===== config.mk =====
export PLATFORM = ihp-sg13g2
export DESIGN_NAME = tinyalu_result_collector
export DESIGN_NICKNAME = d
export VERILOG_FILES = /design/src/rtl/tinyalu_result_collector.sv
export SDC_FILE = /design/constraint.sdc
export NUM_CORES = 1
export LEC_CHECK = 0
export BUFFER_PORTS_ARGS = -buffer_cell sg13g2_buf_2
export CELL_PAD_IN_SITES_DETAIL_PLACEMENT = 2
export CELL_PAD_IN_SITES_GLOBAL_PLACEMENT = 2
export CORE_UTILIZATION = 46
export CTS_BUF_LIST = sg13g2_buf_4 sg13g2_buf_8
export DETAILED_ROUTE_END_ITERATION = 8
export PLACE_DENSITY = 0.94
export SLEW_MARGIN = 20
export SYNTH_ARGS = -nofsm -noshare
export SYNTH_HDL_FRONTEND = slang
export SYNTH_SLANG_ARGS = --single-unit

===== constraint.sdc =====
create_clock -name clk -period 1.6 [get_ports clk]
set_clock_uncertainty 0.1 [all_clocks]
set_input_delay 0.32 -clock clk [delete_from_list [all_inputs] [get_ports clk]]
set_output_delay 0.32 -clock clk [all_outputs]
set_load 0.02 [all_outputs]

===== src/rtl/tinyalu_result_collector.sv =====
// rtl/tinyalu_result_collector.sv - pairs TinyALU commands with results and queues them for a valid/ready consumer
module tinyalu_result_collector #(
   parameter int DEPTH   = 4,
   parameter int TIMEOUT = 16
) (
   input  logic                       clk,
   input  logic                       reset_n,
   input  logic                       start,
   input  logic [2:0]                 op,
   input  logic [7:0]                 A,
   input  logic [7:0]                 B,
   input  logic                       done,
   input  logic [15:0]                result,
   output logic                       out_valid,
   input  logic                       out_ready,
   output logic [2:0]                 out_op,
   output logic [7:0]                 out_a,
   output logic [7:0]                 out_b,
   output logic [15:0]                out_result,
   output logic [1:0]                 out_status,
   output logic [$clog2(DEPTH+1)-1:0] fifo_count,
   output logic                       overflow,
   output logic                       spurious_done
);

   localparam int AW = $clog2(DEPTH);
   localparam int CW = $clog2(DEPTH + 1);
   localparam int TW = $clog2(TIMEOUT);

   typedef enum logic {IDLE, WAIT} state_t;

   state_t          state;
   logic            start_q;
   logic [2:0]      cmd_op;
   logic [7:0]      cmd_a;
   logic [7:0]      cmd_b;
   logic [TW-1:0]   counter;

   logic [36:0]     mem [DEPTH];
   logic [AW-1:0]   wptr;
   logic [AW-1:0]   rptr;
   logic [CW-1:0]   count;

   logic            accept;
   logic            push;
   logic            pop;
   logic            full;
   logic            write;
   logic [15:0]     push_result;
   logic [1:0]      push_status;
   logic [36:0]     head;

   assign accept = (state == IDLE) && start && !start_q && (op >= 3'd1) && (op <= 3'd4);

   // Terminating conditions in WAIT, highest priority first: done beats start-drop beats timeout.
   always_comb begin
      push        = 1'b0;
      push_result = 16'h0000;
      push_status = 2'b00;
      if (state == WAIT) begin
         if (done) begin
            push        = 1'b1;
            push_result = result;
         end else if (!start) begin
            push        = 1'b1;
            push_status = 2'b10;
         end else if (counter == TW'(TIMEOUT - 1)) begin
            push        = 1'b1;
            push_status = 2'b01;
         end
      end
   end

   assign out_valid  = (count != '0);
   assign full       = (count == CW'(DEPTH));
   assign pop        = out_valid && out_ready;
   assign write      = push && (!full || pop);
   assign fifo_count = count;

   always_ff @(posedge clk or negedge reset_n) begin
      if (!reset_n) begin
         state         <= IDLE;
         start_q       <= 1'b0;
         cmd_op        <= 3'd0;
         cmd_a         <= 8'h00;
         cmd_b         <= 8'h00;
         counter       <= '0;
         spurious_done <= 1'b0;
      end else begin
         start_q <= start;
         case (state)
            IDLE: begin
               if (done)
                  spurious_done <= 1'b1;
               if (accept) begin
                  cmd_op  <= op;
                  cmd_a   <= A;
                  cmd_b   <= B;
                  counter <= '0;
                  state   <= WAIT;
               end
            end
            WAIT: begin
               if (push)
                  state <= IDLE;
               else
                  counter <= counter + 1'b1;
            end
            default: state <= IDLE;
         endcase
      end
   end

   always_ff @(posedge clk or negedge reset_n) begin
      if (!reset_n) begin
         wptr     <= '0;
         rptr     <= '0;
         count    <= '0;
         overflow <= 1'b0;
      end else begin
         if (write)
            wptr <= wptr + 1'b1;
         if (pop)
            rptr <= rptr + 1'b1;
         count <= count + CW'(write) - CW'(pop);
         if (push && full && !pop)
            overflow <= 1'b1;
      end
   end

   always_ff @(posedge clk) begin
      if (write)
         mem[wptr] <= {cmd_op, cmd_a, cmd_b, push_result, push_status};
   end

   // Storage is not reset, so the head is forced to zero while the queue is empty.
   assign head = out_valid ? mem[rptr] : 37'd0;
   assign {out_op, out_a, out_b, out_result, out_status} = head;

endmodule

---- Word level (Yosys, flattened, before mapping) ----
Memories as Yosys holds them, arrays and structs flattened.
Index checks and enable logic that the tools add are counted.
storage, ports and cells
  register bits ........................... 34
  bits in writable memories ............... 148
  output and inout bits ................... 43
  word-level logic and storage cells ...... 59
  memories ................................ 1
cells by class
  add/subtract/negate cells ............... 5
  magnitude comparators ................... 2
  equal/unequal tests ..................... 4
  multiplexer cells ....................... 19
  bitwise gates (word level) .............. 1
  reduce and logical (&&, ||, !) cells .... 16
memories
  name  words  bits a word  read ports  clocked after memory_dff  wr ports  line  source
  mem   4      37           1           0                         1         39    logic [36:0] mem [DEPTH];
operators with widths
  cell                   number
  $mux W37               1
  $mux W16               2
  $mux W1                9
  $logic_and A1 B1 Y1    8
  $mux W4                2
  $pmux W4 S2            1
  $mux W2                3
  $reduce_and A2 Y1      3
  $add A2 B1 Y2 const B  2
  $add A4 B1 Y4 const B  1
  $eq A4 B4 Y1 const B   1
  $ne A2 B2 Y1 const B   2
  $add A3 B1 Y3          1
  $eq A3 B3 Y1 const B   1
  $ge A3 B1 Y1 const B   1
  $le A3 B3 Y1 const B   1
  $logic_not A1 Y1       3
  $reduce_bool A3 Y1     1
  $sub A3 B1 Y3          1
  $pmux W1 S2            1
  $logic_or A1 B1 Y1     1
  $not A1 Y1             1

---- Logic depth before layout (Yosys ltp) ----
Gate-level depths: netlist (run 1).
  word-level depth ........................ 8
  gate-level depth with buffers ........... 8
  gate-level depth less buffers ........... 4

---- Least setup slack after synthesis (run 1) ----
OpenSTA, ideal clock, no wires.
  kind .................................... reg2out
  start ................................... register rptr[0]
  end ..................................... output out_result[10]
  arrival ................................. 999 ps
  required time ........................... 1180 ps
  path slack .............................. 181 ps
  stages on the path, launching flop included .. 5
  buffers on the path ..................... 2
  cell sequence ........................... dfrbpq_1 -> buf_1 -> buf_1 -> mux4_1 -> and2_1
on the way
  word-level cells in the longest chain between the ends .. 2
RTL lines
  what                    line  source
  start, declared         41    logic [AW-1:0] rptr;
  start signal, assigned  124   rptr <= rptr + 1'b1;
  $mem_v2 Z4 W37          n/a
  $mux W37                137   assign head = out_valid ? mem[rptr] : 37'd0;
  end, declared           19    output logic [15:0] out_result,
Every way passes these cells.

---- Final worst setup path (run 1) ----
  start ................................... register rptr[0]
  end ..................................... output out_op[1]
on the way
  word-level cells in the longest chain between the ends .. 2
RTL lines
  what            line  source
  $mem_v2 Z4 W37  n/a
  $mux W37        137
  end, declared   16    output logic [2:0] out_op,
Every way passes these cells.

==> results_dict.tcl, run 1 <==
set metrics [dict create \
    status "complete, but fails checks" \
    violations "fanout limit, setup timing" \
    crit_family "buffers and inverters" \
    drc 0 \
    fin_crit_ns 1.643 \
    layout_setup_ws_ns -0.04297 \
    internal-power_w 0.01301 \
    grt_pass1_wl_um 55160 \
    fp.dieW_um 218.2 \
    wl_per_cell_um 46.39 \
    h-tree-depth 5 \
    nets 919 \
    clk_latency_ns 0.32 \
    cts_hold_buf 0 \
    vias 5918 \
    comb_power_share 0.266 \
    place_hpwl_um 24090 \
    globalplace.congestion 0.4893 \
    clkPwrFrac 0.221 \
    synth_warnings 1 \
    antenna_found_initial 0 \
    tightest_slew_ns 0.3999 \
    finalSetupViolations 35 \
    rsz0062_at_grt "yes" \
    swShare 0.2339 \
    clk_pin_slew_ns 0.03 \
    avgSynthCellArea_um2 27.41 \
    fin_crit_sh 1.027 \
    holdCritStartpoint "start" \
    core_um2 33180 \
    io_pins 83 \
    cts_made_buffers 49 \
    cp_slowest_cell "dfrbpq_2" \
    hold_violations 0 \
    yosysUniqueCellTypes 32 \
    synth_compound_area_frac 0.01293 \
    cts_tree "built" \
    topRoutingLayerUsed "Metal4" \
    pre_cts_ws_ns 0.04125 \
    totalWireLength_um 41150 \
    hp-class "input port to flip-flop" \
    drive_gt1_frac 0.2368 \
    worstPathArrival_ns 1.22 \
    fp-row-count 48 \
    grt_max_degree 17 \
    rr_worst_depth 8 \
    io_buffers 82 \
    p_switching_w 0.003972 \
    grt_pass1_vias 6338 \
    leakagePower_nw 1021 \
    fp.dieH_um 218.2 \
    power_frac_seq 0.513 \
    synthXorXnorAreaFrac 0.004703 \
    layout_common_cells "178 x dfrbpq_1, 162 x mux2_1, 148 x tiehi, 89 x buf_8, 74 x buf_2" \
    critical_path.cell_chain "buf_8, buf_1, mux4_1, and2_2, buf_8" \
    numClockSinks 182 \
    die-area_um2 47600 \
    slew_violations 0 \
    root_buffer "buf_8" \
    startpoint_type "flip-flop" \
    reg2reg_slack_ns -0.03 \
    ant_nets 0 \
    holdPathEnd "start_q" \
    r2r_end "mem[1][8]" \
    yosys.area_share.simple 0.05925 \
    crit_fanout 4 \
    muxShareOfSynthArea 0.2896 \
    overflow 0 \
    clk_path_buf_depth 3 \
    cp_common_cell "buf_8" \
    ys_seq_area_frac 0.5777 \
    ir_worst_vdd_v 0.007103 \
    power_density_nw_per_um2 886.2 \
    drt_iter0_drc 382 \
    syn_inst 563 \
    dp.cells 817 \
    dr_wl_metal4_um 1864 \
    synthToLayoutAreaGrowth_pct 24.19 \
    hold_depth 1 \
    mostFrequentLayoutCell "dfrbpq_1" \
    final_cells 887 \
    syn-cell-area_um2 15430 \
    wl_metal3_um 15000 \
    vias_per_cell 6.672 \
    metal2Wirelength_um 24280 \
    critPathBufInv 3 \
    crit_path_end_kind "output pin" \
    drt_pass1_iterations 4 \
    relSlewSlack 0.8405 \
    fmax_mhz 608.7 \
    critical_path_class "flip-flop to output pin" \
    required_ns 1.18 \
    drv_cap 0 \
    drv_fanout 1 \
    r2r-start "counter[2]" \
    start_util 0.4651 \
    tapCellCount 0 \
    max_stage_delay_ns 0.24 \
    synth_comb_area_leader "multiplexers" \
    grt_usage 0.1055 \
    diodes 0 \
    ys_ff_latch 182 \
]
==> cells in the mapped netlist <==
| library cell | instances | area [um2] |
|---|---|---|
| dfrbpq_1 | 182 | 8916 |
| mux2_1 | 162 | 2939 |
| and2_1 | 56 | 508.0 |
| mux4_1 | 37 | 1410 |
| buf_1 | 14 | 101.6 |
| o21ai_1 | 11 | 99.79 |
| buf_16 | 9 | 408.2 |
| inv_1 | 9 | 48.99 |
| buf_8 | 8 | 188.7 |
| nand4_1 | 8 | 87.09 |
| buf_2 | 7 | 63.50 |
| nand2_1 | 7 | 50.80 |
| mux2_2 | 6 | 119.8 |
| nor2_1 | 6 | 43.55 |
| a21oi_1 | 5 | 45.36 |
| xnor2_1 | 5 | 72.58 |
| nand3_1 | 4 | 36.29 |
| nor3_1 | 4 | 36.29 |
| nor2b_1 | 3 | 27.22 |
| a21o_1 | 2 | 25.40 |
| and4_1 | 2 | 29.03 |
| buf_4 | 2 | 29.03 |
| inv_2 | 2 | 14.52 |
| nand2b_1 | 2 | 18.14 |
| nor4_1 | 2 | 21.77 |
| or2_1 | 2 | 18.14 |
| a21oi_2 | 1 | 14.52 |
| a221oi_1 | 1 | 14.52 |
| and3_1 | 1 | 12.70 |
| nand3b_1 | 1 | 12.70 |
| or3_1 | 1 | 12.70 |
| tiehi | 1 | 7.258 |
==> final cells by class <==
type	count	area, um2
Timing Repair Buffer	158	2217
Tie cell	148	1074
Inverter	11	65.32
Multi-Input combinational cell	329	5677
Clock inverter	10	54.43
Sequential cell	182	8923
Fill cell	1744	14010
Clock buffer	49	1156
==> worst max-delay path by stage <==
stage | cells past startpoint | to | startpoint | slack [ns]
after floorplan | 4 | out_result[10] | rptr[0] | 0.18
after global routing | 5 | out_b[6] | rptr[0] | -0.12
after detailed placement | 6 | cmd_b[0] | start | 0.04
after CTS | 5 | out_b[7] | rptr[0] | -0.04
final | 5 | out_op[1] | rptr[0] | -0.04
after global placement | 7 | mem[1][4] | start | 0.12
==> state kept, by name, summed over array words and instances (netlist names), 2 cells and up <==
name,count
wptr,2
rptr,2
cmd_a,8
cmd_op,3
fifo_count,3
mem,148
counter,4
cmd_b,8
==> worst register-to-register path, stage delays in order (launching register included) <==
cell      delay, ns
dfrbpq_1       0.22
nand4_1        0.19
a21oi_2        0.18
buf_1          0.11
nand4_1        0.15
buf_4          0.13
buf_8          0.09
buf_1          0.14
mux2_1         0.18
==> power groups by stage <==
stage | clock network, W | registers [W] | logic, W
after global placement | 0 | 0.00850 | 0.00343
after detailed placement | 0 | 0.00862 | 0.00358
after global routing | 0.00396 | 0.00882 | 0.00473
after floorplan | 0 | 0.00831 | 0.00277
final | 0.00375 | 0.00872 | 0.00451
after CTS | 0.00366 | 0.00864 | 0.00415
==> metal layers <==
| layer | vias to the layer above | track usage |
|---|---|---|
| Metal5 | - | 0 |
| Metal4 | 0 | 0.004620 |
| Metal1 | 2723 | - |
| Metal2 | 3032 | 0.2969 |
| Metal3 | 163 | 0.1390 |
==> what timing repair did <==
item | CTS | global route
gates resized for setup | 57 | 19
pin swaps | 4 | 12
setup buffers | 4 | 8
endpoints found under the setup margin | 38 | 132
==> metrics by stage <==
step / TNS (ns) / total power [W] / hold WS [ns] / util / area [um2]
floorplan: 0 / 0.01108 / 0.1807 / - / 16500
global placement: 0 / 0.01193 / 0.1734 / 0.5190 / 17220
finish: -0.4744 / 0.01699 / 0.02703 / 0.5776 / 19170
CTS: -0.4735 / 0.01646 / 0.008567 / 0.5704 / 18930
detailed placement: 0 / 0.01219 / 0.1848 / 0.5190 / 17220
global route: -6.038 / 0.01750 / -0.001019 / 0.5776 / 19170
==> cells by family (layout without fill, tap and decap cells) <==
group,count (synthesis),count (layout)
multiplexers,205,205
XOR/XNOR,5,5
other,1,148
AND/OR/NAND/NOR,99,99
flip-flops,182,182
AO/OA/AOI/OAI,20,20
buffers and inverters,51,228
No activity file was read; power rests on OpenSTA's default activity.
==> inputs of run 2 (changes only) <==
Settings changed: PLACE_DENSITY 0.94 to unset, PLACE_DENSITY_LB_ADDON set to 0.1.
==> run 2 against run 1 <==
The run ends with fanout limit unresolved. Routed wire length shrank 27%. Clock power fell by 3%. Global-route usage fell by 2.1 points. Die area did not move. Sequential power down 2.3%. Hold slack improved by 0.0050 ns. Setup slack improved by 0.10 ns. Design area down 1.4%. Utilization down 0.81 points. Combinational power fell by 9.3%. Largest power group unchanged. Highest routed layer unchanged.
==> results_dict.tcl, run 2 (synthesis results as in run 1) <==
set metrics [dict create \
    slew_violations 0 \
    mostFrequentLayoutCell "dfrbpq_1" \
    crit_family "buffers and inverters" \
    fp.dieW_um 218.2 \
    ant_nets 0 \
    totalWireLength_um 30000 \
    pre_cts_ws_ns 0.05018 \
    status "complete, but fails checks" \
    hold_ws_ns 0.03200 \
    synthToLayoutAreaGrowth_pct 22.45 \
    fp.dieH_um 218.2 \
    clk_pin_slew_ns 0.03 \
    violations "fanout limit" \
    power_density_nw_per_um2 859.2 \
    nFillCells 1808 \
    drv_fanout 1 \
    diodes 0 \
    grt_max_degree 17 \
    fin_util 0.5696 \
    fin_total_pwr_w 0.01624 \
    h-tree-depth 5 \
    drive_gt1_frac 0.2296 \
    finalSetupViolations 0 \
    cp_common_cell "buf_8" \
    place_hpwl_um 21940 \
    critical_path.cell_chain "buf_8, buf_16, mux4_1, and2_1, buf_8" \
    grt_pass1_wl_um 46320 \
    tightest_slew_ns 0.3462 \
    startpoint_type "flip-flop" \
    hp-class "input port to flip-flop" \
    max_stage_delay_ns 0.25 \
    crit_fanout 8 \
    clk_path_buf_depth 3 \
    root_buffer "buf_8" \
    cts_tree "built" \
    overflow 0 \
    fp-row-count 48 \
    fmax_mhz 648.0 \
    io_buffers 82 \
    vias 5197 \
    largestRegisters "mem x148, cmd_a x8, cmd_b x8" \
    crit_path_end_kind "output pin" \
    cts_hold_buf 0 \
    globalplace.congestion 0.4917 \
    leakagePower_nw 1019 \
    worstPathArrival_ns 1.12 \
    layout_common_cells "179 x dfrbpq_1, 162 x mux2_1, 148 x tiehi, 90 x buf_2, 71 x buf_8" \
    fin_crit_sh 0.9645 \
    cts_made_buffers 49 \
    drt_iter0_drc 155 \
    fin_crit_ns 1.543 \
    tapCellCount 0 \
    wl_per_cell_um 33.94 \
    drt_pass1_iterations 4 \
    clk_latency_ns 0.31 \
    vias_per_cell 5.879 \
    grt_usage 0.08494 \
    start_util 0.4651 \
    antenna_found_initial 0 \
    io_pins 83 \
    dp.cells 817 \
    required_ns 1.18 \
    numClockSinks 182 \
    core_um2 33180 \
    cp_slowest_cell "mux4_1" \
    die-area_um2 47600 \
    relSlewSlack 0.8619 \
    largest_reg_flops 148 \
    ir_worst_vdd_v 0.01475 \
    critPathBufInv 3 \
    final_cells 884 \
    critical_path_class "flip-flop to output pin" \
    layout_setup_ws_ns 0.05688 \
    drc 0 \
    rsz0062_at_grt "yes" \
    largest-register "mem" \
    nets 916 \
    hold_violations 0 \
    grt_pass1_vias 6156 \
    drv_cap 0 \
]
[run 2: changes by cell type in the layout (fill, tap and decap cells not counted)]
| cell | before | now |
|---|---|---|
| and2_1 | 46 | 50 |
| buf_2 | 74 | 90 |
| dfrbpq_2 | 4 | 3 |
| buf_16 | 4 | 5 |
| nand2_1 | 7 | 6 |
| buf_8 | 89 | 71 |
| dfrbpq_1 | 178 | 179 |
| and2_2 | 10 | 6 |
| nand2_2 | 0 | 1 |
| buf_4 | 18 | 16 |
[run 2: worst paths after layout]
check	from	to	slack, ns	cells past startpoint
max	rptr[0]	out_status[0]	0.06	5
min	start	start_q	0.03	1
max reg2reg	counter[1]	mem[1][27]	0.10	6
min reg2reg	spurious_done	spurious_done	0.18	1
max in group asynchronous	reset_n	cmd_b[2]	0.90	2
min in group asynchronous	reset_n	cmd_a[2]	0.17	1
[run 2: power by group]
group	total, W	internal (W)	switching (W)
Clock	0.00362	0.00226	0.00136
Combinational	0.00409	0.00265	0.00144
Sequential	0.00852	0.00794	0.000584
[run 2: worst register-to-register path, stage by stage (launching register included)]
cell and delay (ns):
dfrbpq_1 0.23, nand4_1 0.18, a21oi_2 0.15, nand4_1 0.19
buf_2 0.16, buf_1 0.17, mux2_1 0.18
[run 2: metrics by stage]
step | area [um2] | TNS, ns
floorplan | 16500 | 0
global route | 18900 | -0.02385
finish | 18900 | 0
detailed placement | 17170 | 0
global placement | 17170 | 0
CTS | 18600 | 0
[run 2: area by class of cell]
type	instances	area, um2	area share
sequential	182	8921	0.4721
multi-input combinational	329	5674	0.3002
timing repair buffer	155	1954	0.1034
clock buffer	49	1156	0.06116
tie	148	1074	0.05684
inverter	11	65.32	0.003456
clock inverter	10	54.43	0.002880
[run 2: what timing repair did]
item / in CTS / in global routing
pin swaps: 0 / 7
setup endpoints to repair: 38 / 47
gates resized for setup: 26 / 27
setup buffers: 6 / 3
[run 2: routing by layer]
metal	vias up	routed length [um]	global-route usage
Metal5	-	0	0
Metal4	0	32	0.0001848
Metal3	6	12880	0.1327
Metal2	2476	17090	0.2157
Metal1	2715	-	-
==> inputs of run 3 (changes only) <==
Settings changed: ABC_AREA set to 1, CORE_UTILIZATION 46 to 41.
==> run 3 against run 2 <==
The run still ends with fanout limit unresolved. Maximum frequency shrank 2.9%. Routed wire length grew 13%. Non-clock buffer count grew 62. Largest power group unchanged. Register-to-register slack lost 0.09 ns.
==> results_dict.tcl, run 3 <==
set metrics [dict create \
    comb_power_share 0.333 \
    slew_violations 0 \
    fin_crit_ns 1.589 \
    vias_per_cell 5.462 \
    synth_top_area_cell "dfrbpq_1" \
    core_um2 37570 \
    syn_inst 914 \
    final_cells 1271 \
    final_area_um2 20010 \
    root_buffer "buf_8" \
    drv_fanout 1 \
    synth.top_cells.by_count "182 x dfrbpq_1, 153 x a21oi_1, 131 x o21ai_1" \
    start_util 0.4162 \
    numClockSinks 182 \
    ys_seq_area_frac 0.5703 \
    critical_path_class "flip-flop to flip-flop" \
    metal2Wirelength_um 19160 \
    relSlewSlack 0.8823 \
    layout_common_cells "177 x dfrbpq_1, 148 x tiehi, 131 x o21ai_1, 119 x a21oi_1, 97 x inv_1" \
    startpoint_type "flip-flop" \
    violations "fanout limit" \
    hold_violations 0 \
    globalplace.congestion 0.4963 \
    power_density_nw_per_um2 916.5 \
    p_switching_w 0.005086 \
    cp-startpoint "counter[0]" \
    nets 1303 \
    io_pins 83 \
    rsz0062_at_grt "yes" \
    clk_path_buf_depth 3 \
    r2r-start "counter[0]" \
    tapCellCount 0 \
    syn-cell-area_um2 15630 \
    diodes 0 \
    drv_cap 0 \
    place_area_um2 17650 \
    ant_nets 0 \
    synth_flop_cell "dfrbpq_1" \
    drive_gt1_frac 0.2054 \
    grt_usage 0.08462 \
    leakagePower_nw 1203 \
    swShare 0.2773 \
    required_ns 1.68 \
    ir_worst_vdd_v 0.01739 \
    wl_metal3_um 14460 \
    avgSynthCellArea_um2 17.11 \
    fin_total_pwr_w 0.01834 \
    largest-register "mem" \
    endpoint "mem[2][6]" \
    yosysUniqueCellTypes 25 \
    vias 6942 \
    overflow 0 \
    clk_latency_ns 0.31 \
    grt_pass1_wl_um 52160 \
    r2r_end "mem[2][6]" \
    finalSetupViolations 0 \
    synthToLayoutAreaGrowth_pct 27.98 \
    tightest_slew_ns 0.2951 \
    drt_iter0_drc 246 \
    fmax_mhz 629.5 \
    wl_per_cell_um 26.69 \
    drt_pass1_iterations 4 \
    ys_ff_latch 182 \
    fp.dieW_um 230.3 \
    totalWireLength_um 33920 \
    largest_reg_flops 148 \
    place_hpwl_um 24770 \
    cts_made_buffers 49 \
    clk_pin_slew_ns 0.03 \
    io_buffers 82 \
    grt_pass1_vias 7721 \
    worstPathArrival_ns 1.67 \
    dp.cells 1194 \
    synth.area.top_cells "dfrbpq_1 57%, a21oi_1 8.9%, o21ai_1 7.6%" \
    rr_worst_depth 12 \
    cts_tree "built" \
    synth_warnings 1 \
    crit_path_end_kind "flip-flop" \
    antenna_found_initial 0 \
    h-tree-depth 5 \
    drc 0 \
    synth_top_area_share 0.5703 \
    fp-row-count 51 \
    power_frac_seq 0.471 \
    dr_wl_metal4_um 294 \
    yosysMostFrequentCell "dfrbpq_1" \
    largestRegisters "mem x148, cmd_a x8, cmd_b x8" \
    internal-power_w 0.01325 \
    clkPwrFrac 0.196 \
    fp.dieH_um 230.3 \
    crit_fanout 7 \
    die-area_um2 53030 \
    reg2reg_slack_ns 0.01 \
    fin_crit_sh 0.9929 \
    status "complete, but fails checks" \
    hp-class "input port to flip-flop" \
    mostFrequentLayoutCell "dfrbpq_1" \
    grt_max_degree 17 \
]
## run 3: cell count changes in the layout (fill, tap and decap cells not counted), sizes merged, moves of 37 or more
cell	change
a21oi	+147
mux2	-132
o21ai	+120
nand2	+83
inv	+79
buf	+61
and2	-56
nor2	+56
nand2b	+41
mux4	-37
## run 3: cells by family after synthesis
| family | count (synthesis) | share of synthesized area |
|---|---|---|
| AOI/OAI and AO/OA | 285 | 0.1656 |
| and+or+nand+nor | 247 | 0.1277 |
| DFF | 182 | 0.5703 |
| buffers and inverters | 156 | 0.08773 |
| muxes | 36 | 0.04178 |
| xor gates and xnor gates | 7 | 0.006499 |
| other | 1 | 0.0004642 |
## run 3: stage by stage
stage / worst slack [ns] / util / hold slack (ns) / setup TNS, ns
2_1_floorplan: 0.2903 / - / 0.1645 / 0
3_5_place_dp: -0.2258 / 0.4697 / 0.1806 / -1.385
3_3_place_gp: -0.02629 / 0.4693 / 0.1735 / -0.08003
6_report: 0.01139 / 0.5326 / 0.09164 / 0
5_1_grt: -0.09716 / 0.5326 / 0.07015 / -3.480
4_1_cts: -0.01954 / 0.5175 / 0.07059 / -0.1110
## run 3: final cells by class
cell class              count  area (um2)
inverters                  90       513.5
tie cells                 148        1074
repair buffers            217        2751
clock inverters            10       54.43
flip-flops and latches    182        8925
fillers                  2337       17560
multi-input cells         575        5536
clock buffers              49        1156
## run 3: worst min-delay path by stage
stage	to	startpoint	cells past startpoint	slack, ns
after global placement	mem[2][22]	cmd_b[4]	2	0.17
final	cmd_b[7]	B[7]	3	0.09
after CTS	cmd_b[7]	B[7]	3	0.07
after global routing	cmd_b[5]	B[5]	3	0.07
after detailed placement	spurious_done	spurious_done	1	0.18
after floorplan	mem[1][32]	mem[1][32]	2	0.16
## run 3: per-layer routing
layer	up-vias	share of wire	GRT usage
Metal4	0	0.0087	0
Metal5	-	0	0
Metal2	3176	0.56	0.2127
Metal3	39	0.43	0.1335
Metal1	3727	-	-
## run 3: worst max-delay path, cell delays in order (launching register included)
cell	delay (ns)
dfrbpq_1	0.19
nand2_2	0.07
nor2b_2	0.08
nand3_1	0.13
nand2_2	0.06
nand2_2	0.09
buf_4	0.11
nor3_2	0.20
buf_8	0.15
buf_1	0.08
buf_1	0.09
nand2_1	0.05
o21ai_1	0.04
## run 3: power by group through the flow
stage,Combinational (W),Clock [W],Sequential [W]
2_1_floorplan,0.00304,0,0.00850
3_3_place_gp,0.00468,0,0.00861
3_5_place_dp,0.00484,0,0.00865
4_1_cts,0.00557,0.00366,0.00864
5_1_grt,0.00672,0.00386,0.00873
6_report,0.00611,0.00360,0.00863
## run 3: repair_timing
| item | 4_1_cts | 5_1_grt |
|---|---|---|
| resized for setup | 89 | 72 |
| cloned | 0 | 0 |
| endpoints found under the setup margin | 45 | 113 |
| pin swaps | 12 | 24 |
| endpoints found under the hold margin | 1 | 0 |
| hold buffers | 1 | 0 |
| setup buffers | 7 | 12 |
